<file path="config.mk">
export PLATFORM = ihp-sg13g2
export DESIGN_NAME = cache_repl_policy
export DESIGN_NICKNAME = d
export VERILOG_FILES = /design/src/rtl/cache_repl_policy.sv
export SDC_FILE = /design/constraint.sdc
export NUM_CORES = 1
export LEC_CHECK = 0
export BUFFER_PORTS_ARGS = -buffer_cell sg13g2_buf_1
export CORE_MARGIN = 18
export CORE_UTILIZATION = 30
export CTS_CLUSTER_DIAMETER = 30
export DETAILED_ROUTE_END_ITERATION = 8
export PLACE_DENSITY_LB_ADDON = 0.3
export SYNTH_ARGS = -nofsm -noshare
export SYNTH_HDL_FRONTEND = slang
export SYNTH_SLANG_ARGS = --single-unit
</file>
<file path="constraint.sdc">
create_clock -name clk -period 2.1 [get_ports clk]
set_clock_uncertainty 0.15 [all_clocks]
set_input_delay 0.21 -clock clk [delete_from_list [all_inputs] [get_ports clk]]
set_output_delay 0.21 -clock clk [all_outputs]
set_load 0.01 [all_outputs]
</file>
<file path="src/rtl/cache_repl_policy.sv">
// Purpose : per-set victim selection (valid tracking + LRU / tree-PLRU / FIFO state).
// Latency : victim_way/victim_valid registered, 1 cycle after an accepted query.
// Backpr. : none; ready low during the init walk, and accesses are ignored while low.
//
// Ports:
//   clk, rst                      clock, asynchronous active-high reset
//   flush                         restart the init walk (clears valid + policy state)
//   ready                         idle; accesses are accepted only when high
//   touch/_fill/_set/_way         access (fill = miss fill, else hit); sets valid
//   inval/_set/_way               invalidate one way
//   query/_set                    victim request
//   victim_valid/victim_way       registered answer; way held until the next query
module cache_repl_policy #(
  parameter int WAYS   = 4,
  parameter int SETS   = 4,
  parameter int POLICY = 0,
  localparam int WAY_W = $clog2(WAYS),
  localparam int SET_W = $clog2(SETS)
) (
  input  logic             clk,
  input  logic             rst,
  input  logic             flush,
  output logic             ready,
  input  logic             touch,
  input  logic             touch_fill,
  input  logic [SET_W-1:0] touch_set,
  input  logic [WAY_W-1:0] touch_way,
  input  logic             inval,
  input  logic [SET_W-1:0] inval_set,
  input  logic [WAY_W-1:0] inval_way,
  input  logic             query,
  input  logic [SET_W-1:0] query_set,
  output logic             victim_valid,
  output logic [WAY_W-1:0] victim_way
);

  if (WAYS < 2 || (WAYS & (WAYS - 1)) != 0) begin : g_bad_ways
    $error("cache_repl_policy: WAYS must be a power of 2 and >= 2");
  end
  if (SETS < 2 || (SETS & (SETS - 1)) != 0) begin : g_bad_sets
    $error("cache_repl_policy: SETS must be a power of 2 and >= 2");
  end

  // ------------------------------------------------------------------
  // Init walk FSM: one set is returned to its reset state per cycle.
  // ------------------------------------------------------------------
  typedef enum logic {ST_INIT = 1'b0, ST_IDLE = 1'b1} state_t;

  state_t           state_q;
  logic [SET_W-1:0] cnt_q;

  always_ff @(posedge clk or posedge rst) begin
    if (rst) begin
      state_q <= ST_INIT;
      cnt_q   <= '0;
    end else if (flush) begin
      state_q <= ST_INIT;
      cnt_q   <= '0;
    end else if (state_q == ST_INIT) begin
      cnt_q <= cnt_q + SET_W'(1);
      if (cnt_q == SET_W'(SETS - 1)) begin
        state_q <= ST_IDLE;
      end
    end
  end

  assign ready = (state_q == ST_IDLE);

  logic init_wr;
  logic acc_ok;
  logic touch_en;
  logic inval_en;
  logic query_en;

  assign init_wr  = (state_q == ST_INIT);
  // A flush cycle already belongs to the new walk, so accesses in it are dropped.
  assign acc_ok   = ready & ~flush;
  // Same-set touch+inval: the invalidate wins and the touch is discarded entirely.
  assign touch_en = acc_ok & touch & ~(inval & (inval_set == touch_set));
  assign inval_en = acc_ok & inval;
  assign query_en = acc_ok & query;

  // ------------------------------------------------------------------
  // Valid bits
  // ------------------------------------------------------------------
  logic [WAYS-1:0] valid_q [SETS];

  always_ff @(posedge clk or posedge rst) begin
    if (rst) begin
      for (int s = 0; s < SETS; s++) begin
        valid_q[s] <= '0;
      end
    end else begin
      if (init_wr) begin
        valid_q[cnt_q] <= '0;
      end
      if (touch_en) begin
        valid_q[touch_set][touch_way] <= 1'b1;
      end
      if (inval_en) begin
        valid_q[inval_set][inval_way] <= 1'b0;
      end
    end
  end

  // Lowest-index invalid way of the queried set (pre-update state).
  logic [WAYS-1:0]  q_valid;
  logic             inv_found;
  logic [WAY_W-1:0] inv_way;

  assign q_valid = valid_q[query_set];

  always_comb begin
    inv_found = 1'b0;
    inv_way   = '0;
    for (int w = WAYS - 1; w >= 0; w--) begin
      if (!q_valid[w]) begin
        inv_found = 1'b1;
        inv_way   = WAY_W'(w);
      end
    end
  end

  // Policy victim of the queried set, provided by the selected policy block.
  logic [WAY_W-1:0] pol_victim;

  // ------------------------------------------------------------------
  // Replacement state
  // ------------------------------------------------------------------
  if (POLICY == 0) begin : g_lru
    // order_q[set][slot] = way; slot 0 is least recently used.
    logic [WAY_W-1:0] order_q [SETS][WAYS];
    logic [WAY_W-1:0] t_old [WAYS];
    logic [WAY_W-1:0] t_new [WAYS];
    logic [WAY_W-1:0] i_old [WAYS];
    logic [WAY_W-1:0] i_new [WAYS];
    logic [WAY_W-1:0] t_pos;
    logic [WAY_W-1:0] i_pos;
    logic             unused_fill;

    assign unused_fill = touch_fill;

    always_comb begin
      t_old = order_q[touch_set];
      i_old = order_q[inval_set];
      t_pos = '0;
      i_pos = '0;
      // Each way occupies exactly one slot, so at most one match per search.
      for (int w = 0; w < WAYS; w++) begin
        if (t_old[w] == touch_way) t_pos = WAY_W'(w);
        if (i_old[w] == inval_way) i_pos = WAY_W'(w);
      end
      // Touch: slots above the old position slide down, way goes to MRU.
      for (int s = 0; s < WAYS - 1; s++) begin
        t_new[s] = (WAY_W'(s) < t_pos) ? t_old[s] : t_old[s + 1];
      end
      t_new[WAYS-1] = touch_way;
      // Inval: slots below the old position slide up, way goes to LRU.
      i_new[0] = inval_way;
      for (int s = 1; s < WAYS; s++) begin
        i_new[s] = (WAY_W'(s) <= i_pos) ? i_old[s - 1] : i_old[s];
      end
    end

    always_ff @(posedge clk or posedge rst) begin
      if (rst) begin
        for (int s = 0; s < SETS; s++) begin
          for (int w = 0; w < WAYS; w++) begin
            order_q[s][w] <= WAY_W'(w);
          end
        end
      end else begin
        if (init_wr) begin
          for (int w = 0; w < WAYS; w++) begin
            order_q[cnt_q][w] <= WAY_W'(w);
          end
        end
        if (touch_en) begin
          order_q[touch_set] <= t_new;
        end
        if (inval_en) begin
          order_q[inval_set] <= i_new;
        end
      end
    end

    assign pol_victim = order_q[query_set][0];

  end else if (POLICY == 1) begin : g_plru
    // Heap-ordered node bits; node n has children 2n+1 (left) and 2n+2 (right).
    // A 1 means the right subtree is older.
    logic [WAYS-2:0]  plru_q [SETS];
    logic [WAYS-2:0]  t_bits;
    logic [WAYS-2:0]  q_bits;
    logic [WAY_W-1:0] t_idx;
    logic [WAY_W-1:0] q_idx;
    logic [WAY_W-1:0] pv;
    logic             t_b;
    logic             unused_fill;

    assign unused_fill = touch_fill;

    always_comb begin
      t_bits = plru_q[touch_set];
      t_idx  = '0;
      t_b    = 1'b0;
      // Point every node on the path away from the touched way.
      for (int l = 0; l < WAY_W; l++) begin
        t_b           = touch_way[WAY_W-1-l];
        t_bits[t_idx] = ~t_b;
        t_idx         = WAY_W'((t_idx << 1) + WAY_W'(1) + WAY_W'(t_b));
      end

      q_bits = plru_q[query_set];
      q_idx  = '0;
      pv     = '0;
      // Follow the bits from the root; each bit is one victim address bit, MSB first.
      for (int l = 0; l < WAY_W; l++) begin
        pv[WAY_W-1-l] = q_bits[q_idx];
        q_idx         = WAY_W'((q_idx << 1) + WAY_W'(1) + WAY_W'(pv[WAY_W-1-l]));
      end
    end

    always_ff @(posedge clk or posedge rst) begin
      if (rst) begin
        for (int s = 0; s < SETS; s++) begin
          plru_q[s] <= '0;
        end
      end else begin
        if (init_wr) begin
          plru_q[cnt_q] <= '0;
        end
        if (touch_en) begin
          plru_q[touch_set] <= t_bits;
        end
      end
    end

    assign pol_victim = pv;

  end else if (POLICY == 2) begin : g_fifo
    // Only miss fills advance the pointer; hits and invalidates leave it alone.
    logic [WAY_W-1:0] ptr_q [SETS];

    always_ff @(posedge clk or posedge rst) begin
      if (rst) begin
        for (int s = 0; s < SETS; s++) begin
          ptr_q[s] <= '0;
        end
      end else begin
        if (init_wr) begin
          ptr_q[cnt_q] <= '0;
        end
        if (touch_en && touch_fill) begin
          ptr_q[touch_set] <= ptr_q[touch_set] + WAY_W'(1);
        end
      end
    end

    assign pol_victim = ptr_q[query_set];

  end else begin : g_bad_policy
    $error("cache_repl_policy: POLICY must be 0 (LRU), 1 (PLRU) or 2 (FIFO)");
    assign pol_victim = '0;
  end

  // ------------------------------------------------------------------
  // Registered victim
  // ------------------------------------------------------------------
  always_ff @(posedge clk or posedge rst) begin
    if (rst) begin
      victim_valid <= 1'b0;
      victim_way   <= '0;
    end else begin
      victim_valid <= query_en;
      if (query_en) begin
        victim_way <= inv_found ? inv_way : pol_victim;
      end
    end
  end

endmodule

</file>
==> flow_metrics.py, run 1 <==
metrics = {
    "final_layout": {
        "fill_cells": 1439,
        "fin_area_sq_um": 7020,
        "drive_gt1_share_pct": 4.24,
        "mostFrequentLayoutCell": "buf_1",
        "n_antenna_cell": 0,
        "final_cell_mix": "64 x buf_1, 54 x dfrbpq_1, 33 x a21oi_1",
        "postLayoutCoreUtil_pct": 32.2,
        "syn2layout_area_growth_pct": 6.27,
        "final_nets": 442,
    },
    "power": {
        "power_density_nw_per_um2": 343,
        "p_leak_nw": 948,
        "vdd_drop_max_uv": 6120,
    },
    "yosys": {
        "synthCells": 377,
        "synth-compound-area-share_pct": 15.3,
        "yosys.area_share.simple_pct": 15.3,
        "synth_area_per_cell_sq_um": 17.5,
        "synthXorXnorAreaFrac_pct": 2.86,
        "muxShareOfSynthArea_pct": 20.1,
        "ys_ff_latch": 54,
        "syn_area_sq_um": 6600,
        "synthDistinctLibCells": 31,
        "synth_comb_area_leader": "multiplexers",
        "synth_nets": 394,
        "yosys_warnings": 1,
        "ys_seq_area_share_pct": 40.1,
    },
    "clocking": {
        "clock_sinks": 54,
        "ctsResizeCount": 0,
        "tritoncts": "done",
        "clk_pin_slew_worst_paths_ps": 40,
        "clock-root-buffer": "buf_8",
        "cts_made_buffers": 9,
        "htree_num_levels": 3,
        "hold_buffers": 0,
        "cts.path.max_buffers": 2,
        "cts_setup_buffers": 0,
        "clkLatencyLatePin_ps": 180,
    },
    "critical_path": {
        "crit_arrival_ps": 1670,
        "r2r_slack_ps": 460,
        "endpoint_kind": "flop",
        "start_kind": "input pin",
        "timing.rr.start": "g_lru.order_q[0]",
        "critPathRequiredTime_ps": 1980,
        "rr_worst_depth": 6,
        "crit_path_max_fanout": 6,
        "crit_type": "input pin to flop",
        "timing.rr.end": "g_lru.order_q[14]",
    },
    "detailed_routing": {
        "drt-wirelength-per-cell_microns": 35.5,
        "drt-total-wl_microns": 15100,
        "drc": 0,
        "vias_per_cell": 7.41,
        "antenna_left": 0,
        "dr_total_vias": 3149,
        "first_pass_iters": 4,
        "drt_first_iter_violations": 194,
    },
    "sta": {
        "fin_crit_sh_pct": 85.2,
        "hold_violations": 0,
        "tns_ps": 0,
        "tightest_slew_ps": 350,
        "max_freq_mhz": 559,
        "holdWs_ps": 82.0,
        "period_needed_ps": 1790,
        "drv_slew": 0,
        "rsz0062_at_grt": "false",
        "finalSetupViolations": 0,
        "drv_fanout": 0,
        "setup_ws_ps": 311,
        "slew_headroom_pct": 86.0,
    },
    "run_status": {
        "status": "finished, final reports clean",
    },
    "min_path": {
        "min_path_type": "input pin to flop",
        "whs_path_depth": 2,
        "min_from": "flush",
        "min_to": "ready",
    },
    "die": {
        "die-area_sq_um": 34000,
        "rows": 39,
        "start_util_pct": 30.3,
        "taps": 0,
        "ios": 21,
        "dieWidth_microns": 184,
        "coreArea_sq_um": 21800,
        "die_h_microns": 184,
    },
    "placed_design": {
        "dp_hpwl_microns": 11500,
        "dp_worst_setup_slack_ps": 122,
        "gp_congestion": 0.449,
        "io_buffer_count": 19,
        "dpl-instance-area_sq_um": 6790,
    },
    "global_route": {
        "grt_usage_pct": 6.07,
        "overflow": 0,
        "grt_first_pass_wirelength_microns": 22700,
        "grt_pass1_vias": 3207,
        "antenna_found_initial": 0,
        "grt_max_degree": 9,
    },
    "job": {
        "drv_cap": 0,
    },
}
## synthesized netlist by cell type
| master | instances | share of area (%) |
|---|---|---|
| buf_1 | 27 | 3.0 |
| nand3_1 | 29 | 4.0 |
| nor2b_1 | 10 | 1.4 |
| xor2_1 | 1 | 0.22 |
| o21ai_1 | 31 | 4.3 |
| dfrbpq_1 | 54 | 40 |
| or2_1 | 1 | 0.14 |
| nor3_1 | 4 | 0.55 |
| and3_2 | 1 | 0.19 |
| inv_1 | 14 | 1.2 |
| a22oi_1 | 22 | 3.6 |
| mux4_1 | 22 | 13 |
| a21oi_1 | 33 | 4.5 |
| and3_1 | 3 | 0.58 |
| and4_1 | 1 | 0.22 |
| buf_4 | 2 | 0.44 |
| nor4_2 | 1 | 0.33 |
| nand4_1 | 1 | 0.16 |
| buf_2 | 3 | 0.41 |
| nand2_1 | 17 | 1.9 |
| nor4_1 | 2 | 0.33 |
| buf_16 | 2 | 1.4 |
| a221oi_1 | 8 | 1.8 |
| and2_1 | 9 | 1.2 |
| a21o_1 | 6 | 1.2 |
| xnor2_1 | 12 | 2.6 |
| mux2_1 | 27 | 7.4 |
| nor2_1 | 20 | 2.2 |
| nand3b_1 | 2 | 0.38 |
| nand2b_1 | 11 | 1.5 |
| or4_1 | 1 | 0.22 |
## sequential cells by signal, summed over array words and instances (netlist names)
register       cells
cnt_q              2
victim_way         2
victim_valid       1
ready              1
g_lru.order_q     32
valid_q           16
## cells by family (layout without fill, tap and decap cells)
logic type                count (synthesis)  after routing
DFF                                      54             54
AOI/OAI and AO/OA                       100            100
and+or+nand+nor                         113            113
muxes                                    49             49
xor gates and xnor gates                 13             13
buffers and inverters                    48             96
## where the power goes
part / internal, W / switching [W]
registers: 0.00145 / 0.0000286
logic: 0.000152 / 0.000181
clock network: 0.000319 / 0.000269
## worst max-delay path: stages
cell	delay (ps)
buf_1	210
mux4_1	340
xor2_1	140
a22oi_1	260
mux2_1	220
nor2b_1	170
a221oi_1	140
## cell type report
| class | count | area (sq um) | share of cell area, % |
|---|---|---|---|
| repair buffers | 71 | 533 | 7.60 |
| multi-input cells | 275 | 3540 | 50.4 |
| clock buffers | 9 | 212 | 3.03 |
| flip-flops and latches | 54 | 2650 | 37.7 |
| inverters | 14 | 76.2 | 1.09 |
| clock inverters | 2 | 10.9 | 0.155 |
## through the flow
step | total power [W] | cells
after floorplan | 0.00174 | 377
after global placement | 0.00182 | 414
after detailed placement | 0.00183 | 414
after CTS | 0.00241 | 425
after global routing | 0.00248 | 425
final | 0.00240 | 425
## how the worst max path moves through the flow
stage	cells past startpoint	start	slack, ps	to
after detailed placement	7	touch_set[0]	120	g_lru.order_q[14]
after floorplan	8	touch_set[1]	530	g_lru.order_q[30]
final	7	touch_set[0]	310	g_lru.order_q[14]
after global routing	10	inval_set[0]	200	g_lru.order_q[11]
after global placement	7	touch_set[0]	140	g_lru.order_q[30]
after CTS	7	touch_set[0]	320	g_lru.order_q[14]
## per-layer routing
| layer | GRT usage (%) | share of wire (%) | routed length (microns) | vias to the layer above |
|---|---|---|---|---|
| Metal1 | - | - | - | 1549 |
| Metal2 | 14.7 | 48 | 7270 | 1511 |
| Metal3 | 10.0 | 48 | 7290 | 89 |
| Metal4 | 0 | 3.7 | 554 | 0 |
| Metal5 | 0 | 0 | 0 | - |
Power figures use the tool's default switching activity.
==> run 2, diff against run 1 <==
Settings changed: MAX_ROUTING_LAYER set to Metal4, PLACE_DENSITY_LB_ADDON 0.3 to unset.
==> flow_metrics.py, run 2 (synthesis gave the netlist of run 1 again) <==
metrics = {
    "min_path": {
        "min_from": "flush",
        "whs_path_depth": 2,
        "min_to": "cnt_q[1]",
        "min_path_type": "input pin to flop",
    },
    "run_status": {
        "status": "finished, final reports clean",
    },
    "final_layout": {
        "mostFrequentLayoutCell": "buf_1",
        "drive_gt1_share_pct": 3.56,
        "n_antenna_cell": 0,
        "largest-register": "g_lru.order_q",
        "largest_reg_flops": 32,
        "final_cell_mix": "63 x buf_1, 54 x dfrbpq_1, 33 x a21oi_1",
        "postLayoutCoreUtil_pct": 32.1,
        "syn2layout_area_growth_pct": 5.96,
        "reg_top3": "g_lru.order_q x32, valid_q x16",
        "final_nets": 438,
    },
    "sta": {
        "tightest_slew_ps": 368,
        "drv_fanout": 0,
        "rsz0062_at_grt": "false",
        "max_freq_mhz": 533,
        "period_needed_ps": 1880,
        "slew_headroom_pct": 85.3,
        "hold_violations": 0,
        "finalSetupViolations": 0,
        "fin_crit_sh_pct": 89.4,
        "tns_ps": 0,
        "drv_slew": 0,
    },
    "die": {
        "die_h_microns": 184,
        "dieWidth_microns": 184,
        "coreArea_sq_um": 21800,
        "ios": 21,
        "taps": 0,
        "rows": 39,
        "die-area_sq_um": 34000,
        "start_util_pct": 30.3,
    },
    "global_route": {
        "grt_usage_pct": 8.02,
        "grt_pass1_vias": 3227,
        "overflow": 0,
        "grt_first_pass_wirelength_microns": 22300,
        "antenna_found_initial": 0,
        "grt_max_degree": 9,
    },
    "clocking": {
        "ctsResizeCount": 0,
        "clock-root-buffer": "buf_8",
        "clk_pin_slew_worst_paths_ps": 30,
        "htree_num_levels": 3,
        "clock_sinks": 54,
        "cts_setup_buffers": 0,
        "tritoncts": "done",
        "cts.path.max_buffers": 2,
        "cts_made_buffers": 9,
        "hold_buffers": 0,
        "clkLatencyLatePin_ps": 180,
    },
    "detailed_routing": {
        "top_layer_used": "Metal4",
        "dr_total_vias": 3131,
        "drt-metal2-wl_microns": 7290,
        "drt-total-wl_microns": 14300,
        "antenna_left": 0,
        "drt-wirelength-per-cell_microns": 34.0,
        "wl_metal4_microns": 731,
        "wl_metal3_microns": 6270,
        "vias_per_cell": 7.44,
        "drc": 0,
        "first_pass_iters": 5,
        "drt_first_iter_violations": 239,
    },
    "critical_path": {
        "crit_path_max_fanout": 7,
        "rr_worst_depth": 6,
        "crit_type": "input pin to flop",
        "start_kind": "input pin",
        "endpoint_kind": "flop",
        "critPathRequiredTime_ps": 1990,
        "r2r_slack_ps": 370,
        "timing.rr.start": "g_lru.order_q[17]",
        "timing.rr.end": "g_lru.order_q[22]",
        "crit_arrival_ps": 1770,
    },
    "job": {
        "drv_cap": 0,
    },
    "placed_design": {
        "io_buffer_count": 19,
        "dp_hpwl_microns": 11000,
        "gp_congestion": 0.567,
    },
    "power": {
        "vdd_drop_max_uv": 3190,
        "power_density_nw_per_um2": 341,
        "p_leak_nw": 950,
    },
}
==> run 2: final cells by class <==
| cell class | instances | area (sq um) |
|---|---|---|
| Clock buffer | 9 | 212 |
| Clock inverter | 2 | 10.9 |
| Fill cell | 1432 | 14800 |
| Inverter | 14 | 76.2 |
| Multi-Input combinational cell | 275 | 3540 |
| Sequential cell | 54 | 2650 |
| Timing Repair Buffer | 67 | 513 |
==> run 2: worst max path at each step <==
| stage | startpoint | to | slack [ps] |
|---|---|---|---|
| floorplan | touch_set[1] | g_lru.order_q[30] | 530 |
| global placement | inval_set[0] | g_lru.order_q[11] | 110 |
| detailed placement | touch_set[0] | g_lru.order_q[22] | 80 |
| CTS | touch_set[0] | g_lru.order_q[22] | 270 |
| global route | inval_set[1] | g_lru.order_q[28] | 130 |
| finish | touch_set[0] | g_lru.order_q[22] | 220 |
==> run 2: critical path: stages <==
cell      delay [ps]
buf_1            240
mux4_1           360
xnor2_1          120
a22oi_1          310
mux2_1           240
nor2b_1          160
a221oi_1         130
==> run 2: metal layers <==
layer	vias up	GRT usage (%)
Metal3	124	8.80
Metal4	0	0.292
Metal1	1539	-
Metal2	1468	14.7
Metal5	-	-
==> run 2: power breakdown <==
group / switching (W) / total [W] / internal [W]
sequential: 0.0000289 / 0.00148 / 0.00145
clock: 0.000255 / 0.000574 / 0.000319
combinational: 0.000177 / 0.000327 / 0.000150
==> run 2: metrics by stage <==
stage	setup WS [ps]	cells	area, sq um	hold WS, ps	power, W
after floorplan	528	377	6600	113	0.00174
after global placement	106	410	6770	122	0.00181
after detailed placement	76.9	410	6770	128	0.00182
after CTS	266	421	7000	69.5	0.00239
after global routing	133	421	7000	82.5	0.00246
final	223	421	7000	80.3	0.00238
==> run 3, diff against run 2 <==
Settings changed: CTS_BUF_LIST set to sg13g2_buf_16.
==> flow_metrics.py, run 3 (synthesis gave the netlist of run 1 again) <==
metrics = {
    "clocking": {
        "ctsResizeCount": 0,
        "clk_pin_slew_worst_paths_ps": 20,
        "cts_setup_buffers": 0,
        "htree_num_levels": 3,
        "clock-root-buffer": "buf_16",
        "hold_buffers": 0,
        "cts_made_buffers": 9,
        "clkLatencyLatePin_ps": 160,
        "clock_sinks": 54,
        "cts.path.max_buffers": 2,
        "tritoncts": "done",
    },
    "final_layout": {
        "postLayoutCoreUtil_pct": 33.0,
        "drive_gt1_share_pct": 3.56,
        "syn2layout_area_growth_pct": 8.93,
        "final_nets": 438,
        "n_antenna_cell": 0,
        "final_cell_mix": "63 x buf_1, 54 x dfrbpq_1, 33 x a21oi_1",
        "reg_top3": "g_lru.order_q x32, valid_q x16",
        "largest_reg_flops": 32,
        "mostFrequentLayoutCell": "buf_1",
        "largest-register": "g_lru.order_q",
    },
    "global_route": {
        "grt_pass1_vias": 3241,
        "antenna_found_initial": 0,
        "grt_first_pass_wirelength_microns": 22400,
        "grt_usage_pct": 8.12,
        "overflow": 0,
        "grt_max_degree": 9,
    },
    "detailed_routing": {
        "drt-wirelength-per-cell_microns": 34.3,
        "drc": 0,
        "wl_metal4_microns": 1140,
        "wl_metal3_microns": 6270,
        "drt-metal2-wl_microns": 7020,
        "antenna_left": 0,
        "drt-total-wl_microns": 14400,
        "first_pass_iters": 4,
        "drt_first_iter_violations": 327,
        "dr_total_vias": 3139,
        "vias_per_cell": 7.46,
    },
    "sta": {
        "drv_slew": 0,
        "hold_violations": 0,
        "slew_headroom_pct": 85.7,
        "tns_ps": 0,
        "rsz0062_at_grt": "false",
        "tightest_slew_ps": 359,
        "fin_crit_sh_pct": 89.1,
        "max_freq_mhz": 534,
        "period_needed_ps": 1870,
        "drv_fanout": 0,
        "finalSetupViolations": 0,
        "holdWs_ps": 93.5,
        "setup_ws_ps": 229,
    },
    "die": {
        "die_h_microns": 184,
        "die-area_sq_um": 34000,
        "rows": 39,
        "taps": 0,
        "dieWidth_microns": 184,
        "coreArea_sq_um": 21800,
        "start_util_pct": 30.3,
        "ios": 21,
    },
    "critical_path": {
        "r2r_slack_ps": 400,
        "rr_worst_depth": 6,
        "crit_arrival_ps": 1750,
        "timing.rr.start": "g_lru.order_q[17]",
        "crit_type": "input pin to flop",
        "slowest_stage": "mux4_1",
        "path_buf_inv": 1,
        "cpPeakStageDelay_ps": 330,
        "crit_path_max_fanout": 7,
        "timing.rr.end": "g_lru.order_q[22]",
        "start_kind": "input pin",
        "critPathRequiredTime_ps": 1980,
        "endpoint_kind": "flop",
        "critPathTopFamily": "multiplexers",
        "crit_chain": "buf_1 -> mux4_1 -> xor2_1 -> a22oi_1 -> mux2_1 -> nor2b_1 -> a221oi_1",
    },
    "min_path": {
        "min_to": "cnt_q[1]",
        "min_from": "flush",
        "min_path_type": "input pin to flop",
        "whs_path_depth": 2,
    },
    "power": {
        "finalPower_w": 0.00274,
        "power_density_nw_per_um2": 381,
        "vdd_drop_max_uv": 6270,
        "p_leak_nw": 945,
    },
    "placed_design": {
        "dp_worst_setup_slack_ps": 76.9,
        "dp_hpwl_microns": 11000,
        "io_buffer_count": 19,
        "gp_congestion": 0.567,
    },
    "run_status": {
        "status": "finished, final reports clean",
    },
    "job": {
        "drv_cap": 0,
    },
}
==> run 3: cell types whose count changed in the layout (fill, tap and decap cells not counted) <==
| cell | delta |
|---|---|
| buf_8 | -9 |
| buf_16 | +9 |
==> run 3: metrics by stage <==
stage / cells / area, sq um
after floorplan: 377 / 6600
after global placement: 410 / 6770
after detailed placement: 410 / 6770
after CTS: 421 / 7190
after global routing: 421 / 7190
final: 421 / 7190
==> run 3: area by class of cell <==
| class | count | area, sq um |
|---|---|---|
| timing repair buffer | 67 | 513 |
| sequential | 54 | 2650 |
| inverter | 14 | 76.2 |
| fill | 1410 | 14600 |
| clock buffer | 9 | 408 |
| clock inverter | 2 | 10.9 |
| multi-input combinational | 275 | 3540 |
==> run 3: routing by layer <==
layer	GRT usage (%)	part of all wire (%)	up-vias
Metal1	-	-	1540
Metal2	15.1	49	1457
Metal3	8.70	43	142
Metal4	0.398	7.9	0
Metal5	-	0	-
==> run 3: worst max path at each step <==
stage	startpoint	to	slack, ps	cells past startpoint
after CTS	touch_set[0]	g_lru.order_q[22]	250	7
final	touch_set[0]	g_lru.order_q[22]	230	7
after detailed placement	touch_set[0]	g_lru.order_q[22]	80	7
after global placement	inval_set[0]	g_lru.order_q[11]	110	10
after global routing	inval_set[1]	g_lru.order_q[28]	120	7
after floorplan	touch_set[1]	g_lru.order_q[30]	530	8
==> run 3: where the power goes <==
part | internal (W) | total (W) | switching [W]
combinational | 0.000150 | 0.000326 | 0.000176
sequential | 0.00146 | 0.00149 | 0.0000288
clock | 0.000626 | 0.000927 | 0.000300
